===== config.mk =====
export PLATFORM = asap7
export DESIGN_NAME = cd
export DESIGN_NICKNAME = d
export VERILOG_FILES = /design/src/rtl/cd_pkg.sv /design/src/rtl/cd_toggle_div.sv /design/src/rtl/cd.sv
export SDC_FILE = /design/constraint.sdc
export NUM_CORES = 1
export LEC_CHECK = 0
export BUFFER_PORTS_ARGS = -buffer_cell BUFx2_ASAP7_75t_R
export CORE_MARGIN = 1
export CORE_UTILIZATION = 55
export CORNER = WC
export CTS_CLUSTER_DIAMETER = 5
export DETAILED_ROUTE_END_ITERATION = 12
export PLACE_DENSITY = 0.77
export SLEW_MARGIN = 15
export SYNTH_ARGS = -nofsm -noshare
export SYNTH_HDL_FRONTEND = slang
export SYNTH_SLANG_ARGS = --single-unit

===== constraint.sdc =====
# times in ps, capacitances in fF
create_clock -name clk -period 980 [get_ports clk]
set_input_delay 98 -clock clk [delete_from_list [all_inputs] [get_ports clk]]
set_output_delay 98 -clock clk [all_outputs]
set_load 3 [all_outputs]

===== src/rtl/cd_pkg.sv =====
// Shared constants for the peripheral clock divider: config addresses,
// base half-periods and counter widths.
package cd_pkg;

    localparam logic [3:0] CD_ADDR_UART = 4'h4;
    localparam logic [3:0] CD_ADDR_LM   = 4'h8;

    localparam int unsigned UART_BASE = 16;
    localparam int unsigned LM_BASE   = 4;

    // Counter widths hold HALF-1 at the slowest selectable rate.
    localparam int unsigned UART_CW = 11;
    localparam int unsigned LM_CW   = 5;

    function automatic logic [UART_CW:0] uart_half(input logic [2:0] sel);
        return (UART_CW + 1)'(UART_BASE) << sel;
    endfunction

    function automatic logic [LM_CW:0] lm_half(input logic [1:0] sel);
        return (LM_CW + 1)'(LM_BASE) << sel;
    endfunction

endpackage


===== src/rtl/cd_toggle_div.sv =====
// Toggle divider: flips q every `half` cycles; restart clears the count
// while holding the output level.
module cd_toggle_div #(
    parameter int unsigned CW = 11
) (
    input  logic        clk,
    input  logic        rst,
    input  logic [CW:0] half,
    input  logic        restart,
    output logic        q
);

    logic [CW-1:0] count;
    logic          at_term;

    assign at_term = ({1'b0, count} == (half - (CW + 1)'(1)));

    // restart has priority, so a rate change on a terminal-count edge does not toggle.
    always_ff @(posedge clk or posedge rst) begin
        if (rst) begin
            count <= '0;
            q     <= 1'b0;
        end else if (restart) begin
            count <= '0;
        end else if (at_term) begin
            count <= '0;
            q     <= ~q;
        end else begin
            count <= count + 1'b1;
        end
    end

endmodule


===== src/rtl/cd.sv =====
// Peripheral clock divider: configurable UART/LM clocks, fixed debounce
// clock and a registered copy of the external VGA pixel clock.
module cd
    import cd_pkg::*;
#(
    parameter int unsigned DB_HALF = 1024
) (
    input  logic       clk,
    input  logic       rst_n,
    input  logic       clkinVGA,
    input  logic       c_valid,
    input  logic [3:0] c_addr,
    input  logic [7:0] c_data,
    output logic       c_ready,
    output logic       clk_VGA,
    output logic       clk_UART,
    output logic       clk_LM,
    output logic       clk_DB
);

    localparam int unsigned DB_CW = (DB_HALF > 1) ? $clog2(DB_HALF) : 1;

    logic       rst;
    logic       wr;
    logic       uart_chg;
    logic       lm_chg;
    logic [2:0] uart_sel;
    logic [1:0] lm_sel;
    logic       unused_data;

    // rst_n is active-high; the name is kept for compatibility.
    assign rst         = rst_n;
    assign unused_data = ^c_data[7:3];

    assign wr       = c_valid && c_ready;
    assign uart_chg = wr && (c_addr == CD_ADDR_UART) && (c_data[2:0] != uart_sel);
    assign lm_chg   = wr && (c_addr == CD_ADDR_LM) && (c_data[1:0] != lm_sel);

    always_ff @(posedge clk or posedge rst) begin
        if (rst) begin
            c_ready  <= 1'b0;
            uart_sel <= '0;
            lm_sel   <= '0;
            clk_VGA  <= 1'b0;
        end else begin
            c_ready <= 1'b1;
            clk_VGA <= clkinVGA;
            if (wr && (c_addr == CD_ADDR_UART)) begin
                uart_sel <= c_data[2:0];
            end
            if (wr && (c_addr == CD_ADDR_LM)) begin
                lm_sel <= c_data[1:0];
            end
        end
    end

    cd_toggle_div #(.CW(UART_CW)) u_uart_div (
        .clk     (clk),
        .rst     (rst),
        .half    (uart_half(uart_sel)),
        .restart (uart_chg),
        .q       (clk_UART)
    );

    cd_toggle_div #(.CW(LM_CW)) u_lm_div (
        .clk     (clk),
        .rst     (rst),
        .half    (lm_half(lm_sel)),
        .restart (lm_chg),
        .q       (clk_LM)
    );

    cd_toggle_div #(.CW(DB_CW)) u_db_div (
        .clk     (clk),
        .rst     (rst),
        .half    ((DB_CW + 1)'(DB_HALF)),
        .restart (1'b0),
        .q       (clk_DB)
    );

endmodule


* Word level (Yosys, flattened, before mapping)
Index checks and enable logic that the tools add are counted.
Storage, ports and cells: flip-flop bits (word level) 36, output and inout port bits 5
Cells by class: $add $sub $neg 5, equality and inequality tests 7, shifts and indexed selects 2, multiplexer cells 5, bitwise operators 5, reductions and logical operators 7
Operators with widths (count):
- $mux W11 | 2
- $eq A11 B12 Y1 | 1
- $shl A5 B3 Y12 const A | 1
- $sub A12 B1 Y12 const B | 1
- $add A11 B1 Y11 const B | 1
- $add A10 B1 Y10 const B | 1
- $eq A10 B10 Y1 const B | 1
- $mux W10 | 1
- $mux W5 | 2
- $eq A5 B6 Y1 | 1
- $shl A3 B2 Y6 const A | 1
- $sub A6 B1 Y6 const B | 1
- $add A5 B1 Y5 const B | 1
- $logic_and A1 B1 Y1 | 5
- $not A1 Y1 | 5
- $eq A4 B3 Y1 const B | 1
- $eq A4 B4 Y1 const B | 1
- $reduce_and A2 Y1 | 2
- $ne A3 B3 Y1 | 1
- $ne A2 B2 Y1 | 1

* Depth between registers and ports, before layout
Gate-level depths: netlist of run 1.
depth after elaboration 5, gate-level depth with buffers 7

* By module
From an unflattened synthesis of run 1, not the netlist that was laid out.
Second synthesis, totals: cell total of the unflattened synthesis 292, area total of the unflattened synthesis 40.737 um^2
Modules (own cells, without submodules):
- cd_toggle_div (u_uart_div) | times used 1, cells an instance 99, area each 13.968 um^2
- cd_toggle_div (u_db_div) | times used 1, cells an instance 83, area each 12.364 um^2
- cd | times used 1, cells an instance 58, area each 7.217 um^2
- cd_toggle_div (u_lm_div) | times used 1, cells an instance 52, area each 7.188 um^2

* Worst setup path before layout of run 1
OpenSTA, ideal clock, no wires.
path type flip-flop to flip-flop, start point register u_uart_div.count[0], end point register u_uart_div.count[10], library setup time 33.5 ps, arrival time 443.7 ps, required time 946.5 ps, setup slack 502.8 ps, cell stages (with the launch flop) 7, clock period less this slack 477.2 ps, path through DFFASRHQNx1 -> OR4x1 -> OR3x1 -> OR3x1 -> OR2x2 -> XOR2x2 -> AND2x4
On the way: longest elaborated chain between the ends 3
Ends and longest elaborated chain:
- start, declared | line cd_toggle_div.sv:13 | logic [CW-1:0] count;
- start signal, assigned | line cd_toggle_div.sv:29 | count <= count + 1'b1;
- $add A11 B1 Y11 or $eq A11 B12 Y1 (tied branches) | line cd_toggle_div.sv:29, cd_toggle_div.sv:16
- $mux W11 (*) | line cd_toggle_div.sv:25 | end else if (at_term) begin
- $mux W11 (*) | line cd_toggle_div.sv:23 | end else if (restart) begin
Mark *: on every way between the ends. The rest lies on a longest branch, timed or not. A chain may end at the register's enable or synchronous reset.

* Worst setup path in the final report of run 1
Same ends and word-level chain as after synthesis.

==> metrics, run 1 <==
number of synthesized register bits=36; Ys Warns=1; clk sink count=36; gr ovfl total=0; chip width=8.96 um; commonest non-fill, non-tap cell in the layout=TIEHIx1; Post-Route WL=367 um; Core ar.=46.7 um^2; Worst Hold Class=primary input to flop; Num CTS Buffers=5; die area=80.3 um^2; Hold Fails Final Rpt=0; MaxCap Viol Count=0; first-pass GRT wire length=644 um; Slew Limit Fails=0; Slew Limit Headroom=26.2%; CP top delay family=simple AND/OR/NAND/NOR gates; sw frac=32.3%; Crit-path slowest cell=DFFASRHQNx1; clock share of power=18.2%; critical path class=flop to flop; Detail Route Antenna Nets=0; Max H-tree Level=2; FMAX=1.96 GHz; vias in the first global route=1502; CP Cell Sequence=OR4x1 > OR3x1 > OR3x1 > OR2x2 > XOR2x2 > AND2x4; most used cell, CP=OR3x1; Pleak=0.295 uW; pwr/cell area=3280 nW/um^2; Data required, critical path=1029 ps; final setup margin=471 ps; post-CTS resize count=0; share of cells above drive strength 1=34.4%; Sum Neg Setup Slack=0 ps; Worst-path clk slew=49 ps; Nets=233; Async SR Flop Fraction=100%; min cycle time layout=509 ps; dpl cell area=30.5 um^2; port bufs=15; RSZ-0062 raised after global routing=false; Worst Path Arrival=558 ps; WHS=15.9 ps; vias per cell=5.77; final setup vio count=0; # fillers=241; DP HPWL=279 um; CP startpoint kind=flop; CTS tree=built; Pint=69.0 uW; Antenna Cells=0; Net Sw Power=33.1 uW; clk root buf=BUFx2; Initial DRT Pass Iterations=2; Peak VDD IR=0.695 mV; CP max FO=5; Synth Cell Area=26.7 um^2; critical path capture point type=flop; power consumption=102 uW; Chip Height=8.96 um; gp weighted congestion=0.516; worst path bufs/invs=0; skew final=7.56 ps; Avg Cell Area, Syn=0.164 um^2; dpl ws=480 ps; Critical Path Max Stage Delay=126 ps; Vias=1546; Final period util=52.0%; largest net degree at the start of global routing=37; area grow syn2layout=17.0%; Netlist cell types=25; Slew @ Worst Pin=236 ps; wire per inst=1.37 um; Initial Util=57.2%; commonest cells after routing, fill and taps aside=TIEHIx1, DFFASRHQNx1, BUFx2; Most used DFF post-synth=DFFASRHQNx1; worst skew pair latency=75 ps; DRT iter0 DRCs=18; hold_buf cts=0; Synth Instances=163; Setup Buffers After CTS=0; sequential share of the synthesized area=51.2%; Max clock buf depth=2; # DRC=0; I/O pin count=21; Sequential Power Share=48.2%; Comb power frac=33.6%; run status=finished clean; post-route cell area=31.2 um^2; total global-route track usage=6.31%; Rows=25
-- cell families (layout without fill, tap and decap cells) --
| kind of cell | after synthesis | after routing | synth area share (%) |
|---|---|---|---|
| compound gates | 29 | 29 | 12.6 |
| xor+xnor | 23 | 23 | 13.9 |
| flops | 36 | 36 | 51.2 |
| buf+inv | 18 | 37 | 3.39 |
| simple gates | 56 | 56 | 18.8 |
| other cells | 1 | 37 | 0.164 |
-- state kept, by name (all words and copies together) (netlist names) --
signal,flops
u_lm_div.count,5
u_db_div.count,10
clk_VGA,1
uart_sel,3
u_uart_div.q,1
u_lm_div.q,1
u_db_div.q,1
u_uart_div.count,11
lm_sel,2
c_ready,1
-- synth_stat cells (2+ instances only) --
cell         instances  area, um^2
OR2x2                4       0.350
AND3x1               9       0.787
AND2x2              14        1.22
AOI21x1              2       0.233
AO21x1               4       0.350
NAND2x1              6       0.525
INVx1               14       0.612
OR3x1               10       0.875
NOR2x1               8       0.700
OA21x2               8       0.816
DFFASRHQNx1         36        13.6
BUFx2                4       0.292
OAI21x1             10        1.17
OR4x1                2       0.204
XNOR2x2              5       0.802
AND4x1               2       0.204
XOR2x2              17        2.73
-- per-layer routing --
metal / vias up / wire length [um] / GRT usage (%)
M7: - / 0 / 0
M6: 0 / 0 / 0
M5: 0 / 7 / 1.70
M4: 8 / 28 / 2.99
M3: 59 / 188 / 12.2
M2: 876 / 143 / 14.1
M1: 603 / - / -
-- worst reg2reg max path, stage by stage (launching register included) --
cell and delay, ps:
DFFASRHQNx1 126, OR4x1 93, OR3x1 72, OR3x1 68, OR2x2 48, XOR2x2 52, AND2x4 27
-- final cells by class --
type / instances / area [um^2] / share of cell area [%]
multi-input combinational: 108 / 12.1 / 38.7
inverter: 14 / 0.627 / 2.01
tap: 50 / 1.46 / 4.67
tie: 37 / 1.62 / 5.19
clock buffer: 8 / 0.685 / 2.20
sequential: 36 / 13.6 / 43.7
timing repair buffer: 15 / 1.09 / 3.50
-- per-stage QoR --
| step | cells | util (%) |
|---|---|---|
| floorplan | 199 | - |
| global placement | 260 | 65.4 |
| detailed placement | 260 | 65.4 |
| CTS | 268 | 66.9 |
| global route | 268 | 66.9 |
| finish | 268 | 66.9 |
-- path summary, 6_finish.rpt --
| kind | cells past startpoint | end | slack (ps) | from |
|---|---|---|---|---|
| max in group asynchronous | 2 | u_uart_div.count[3] | 846 | rst_n |
| worst max register to register | 6 | u_uart_div.count[10] | 471 | u_uart_div.count[0] |
| min in group asynchronous | 2 | u_db_div.count[1] | 72 | rst_n |
| worst min register to register | 0 | u_db_div.count[0] | 88 | u_db_div.count[0] |
| worst min-delay path | 1 | clk_VGA | 16 | clkinVGA |
| worst max-delay path | 6 | u_uart_div.count[10] | 471 | u_uart_div.count[0] |
-- power by group through the flow --
stage	sequential, uW	combinational (uW)	clock (uW)
3_3_place_gp	49.8	33.6	0
2_1_floorplan	47.7	32.7	0
4_1_cts	49.3	34.4	19.0
5_1_grt	50.1	36.3	20.1
6_report	49.4	34.4	18.6
3_5_place_dp	50.2	34.3	0
(Power assumes the default switching activity.)
==> inputs of run 2 (changes only) <==
--- a/config.mk
+++ b/config.mk
@@ -5,13 +5,14 @@
 export SDC_FILE = /design/constraint.sdc
 export NUM_CORES = 1
 export LEC_CHECK = 0
+export ABC_AREA = 1
 export BUFFER_PORTS_ARGS = -buffer_cell BUFx2_ASAP7_75t_R
 export CORE_MARGIN = 1
 export CORE_UTILIZATION = 55
 export CORNER = WC
 export CTS_CLUSTER_DIAMETER = 5
 export DETAILED_ROUTE_END_ITERATION = 12
-export PLACE_DENSITY = 0.77
+export PLACE_DENSITY = 0.76
 export SLEW_MARGIN = 15
 export SYNTH_ARGS = -nofsm -noshare
 export SYNTH_HDL_FRONTEND = slang
==> constraint.sdc (replaced) <==
# times in ps, capacitances in fF
create_clock -name clk -period 480 [get_ports clk]
set_input_delay 48 -clock clk [delete_from_list [all_inputs] [get_ports clk]]
set_output_delay 48 -clock clk [all_outputs]
set_load 3 [all_outputs]
==> run 2 against run 1 <==
Clock-buffer cell count down 2. First-iteration DRC count unchanged. Final cell count is 18% higher. Hold slack worse by 3.6 ps. Clock power rose by 120%. Global-route usage fell by 0.30 points. Register-to-register slack got worse by 430 ps.
==> metrics, run 2 <==
Core ar.=54.3 um^2; Final period util=91.4%; Slew @ Worst Pin=233 ps; # DRC=0; Synth Instances=200; DP HPWL=294 um; Sequential Power Share=40.8%; wire per inst=1.21 um; sequential share of the synthesized area=43.9%; die area=90.5 um^2; FMAX=2.28 GHz; Max clock buf depth=2; total global-route track usage=6.01%; Nets=278; Antenna Cells=0; critical path class=flop to flop; Sum Neg Setup Slack=0 ps; most numerous cell in the Yosys netlist=DFFASRHQNx1; vias per cell=5.38; Hold Fails Final Rpt=0; Async SR Flop Fraction=100%; Num CTS Buffers=5; final setup vio count=0; Netlist cell types=30; gp weighted congestion=0.526; Max H-tree Level=2; min cycle time layout=439 ps; commonest non-fill, non-tap cell in the layout=TIEHIx1; post-synth top area share=43.9%; most flop-heavy register=u_uart_div.count; cell taking the most area after synthesis=DFFASRHQNx1; area grow syn2layout=15.3%; largest net degree at the start of global routing=37; CTS tree=built; Pleak=0.333 uW; # fillers=295; DRT iter0 DRCs=18; pwr/cell area=6680 nW/um^2; Vias=1707; Detail Route Antenna Nets=0; max reg flops=11; CP max FO=7; Synth Cell Area=31.1 um^2; register area=13.6 um^2; gr ovfl total=0; Net Sw Power=90.1 uW; Slew Limit Fails=0; M2 usage=12.6%; first-pass GRT wire length=682 um; Most used DFF post-synth=DFFASRHQNx1; number of synthesized register bits=36; Setup Buffers After CTS=0; HP Start=clkinVGA; chip width=9.51 um; skew final=7.46 ps; I/O pin count=21; M3 GRT Util=11.7%; Initial DRT Pass Iterations=3; Comb power frac=42.3%; Worst Path Arrival=488 ps; Post-Route WL=384 um; R2R Path Start=uart_sel[0]; worst setup path startpoint=uart_sel[0]; CP startpoint kind=flop; commonest cells after routing, fill and taps aside=TIEHIx1, DFFASRHQNx1, BUFx2; Peak VDD IR=1.63 mV; vias in the first global route=1664; MaxCap Viol Count=0; Rows=27; Worst Hold Class=primary input to flop; top post-synthesis cells by area=DFFASRHQNx1, XOR2x2, NAND2x1; Initial Util=57.2%; placed insts=304; run status=finished clean; Post-synth top cells=DFFASRHQNx1, INVx1, NAND2x1; Ys Warns=1; share of cells above drive strength 1=33.1%; Worst-path clk slew=54 ps; port bufs=15; Pint=149 uW; multi-input logic area=15.1 um^2; gr busiest metal=M2; Chip Height=9.51 um; Data required, critical path=530 ps; clock share of power=16.9%; clk sink count=36; Largest regs=u_uart_div.count (11), u_db_div.count (10), u_lm_div.count (5); RSZ-0062 raised after global routing=false; worst skew pair latency=79 ps; Layout Cells excl Fill=317; M4 usage=2.20%; Avg Cell Area, Syn=0.155 um^2; Slew Limit Headroom=27.3%; critical path capture point type=flop; clk root buf=BUFx2; sw frac=37.7%
run 2: changes by cell type in the layout (fill, tap and decap cells not counted), sizes merged, moves of 6 or more:
| cell | previous run | this run |
|---|---|---|
| NAND2 | 6 | 27 |
| INV | 14 | 33 |
| AND2 | 15 | 8 |
| OA21 | 8 | 1 |
| OR3 | 10 | 1 |
| NOR2 | 8 | 27 |
| BUF | 23 | 29 |
run 2: metrics by stage:
stage	util [%]	hold WS (ps)	total power, uW	setup WS (ps)	instance area, um^2
after floorplan	-	29.1	193	89.2	32.6
after global placement	63.9	55.1	198	51.0	34.7
after detailed placement	63.9	55.5	200	49.3	34.7
after CTS	65.6	3.40	240	44.0	35.7
after global routing	65.9	3.48	249	26.5	35.8
final	65.9	12.3	239	41.5	35.8
run 2: cell type report:
type	instances	area share, %
multi-input combinational	128	42.1
sequential	36	38.1
timing repair buffer	23	4.68
tie	37	4.52
tap	54	4.40
inverter	31	4.15
clock buffer	6	1.59
clock inverter	2	0.448
run 2: per-layer routing:
metal  up-vias  wire length [um]
M7           -                 0
M6           0                 0
M5           0                20
M4          20                22
M3          46               193
M2         946               148
M1         695                 -
run 2: worst max-delay path, stage by stage, from the launching register on:
cell         delay [ps]
DFFASRHQNx1         152
BUFx2                61
OAI22x1              18
OR3x1                59
NAND2x2              40
NAND2x2              55
NOR2x2               21
run 2: path summary, 6_finish.rpt:
path,to,slack [ps],cells after the start
setup / recovery,u_uart_div.count[8],41,6
hold reg to reg,u_db_div.count[0],86,0
hold / removal,clk_VGA,12,3
min in group asynchronous,u_lm_div.count[0],20,2
setup reg to reg,u_uart_div.count[8],41,6
max in group asynchronous,uart_sel[0],406,2
run 2: logic make-up (layout without fill, tap and decap cells):
family | count (synthesis) | count (layout) | synth area share, %
and+or+nand+nor | 82 | 82 | 28.5
DFF | 36 | 36 | 43.9
buffers and inverters | 35 | 62 | 7.37
AOI/OAI and AO/OA | 23 | 23 | 8.08
xor gates and xnor gates | 23 | 23 | 11.9
other | 1 | 37 | 0.141
run 2: repair_timing:
item	in CTS	in global routing
gates resized for setup	0	0
endpoints found under the hold margin	2	3
hold buffers	3	2
run 2: power by group through the flow:
stage / registers, uW / clock network [uW] / logic [uW]
global placement: 99.0 / 0 / 99.3
finish: 97.7 / 40.5 / 101
floorplan: 95.1 / 0 / 98.0
detailed placement: 99.7 / 0 / 100
global route: 99.1 / 43.7 / 106
CTS: 97.8 / 41.1 / 101
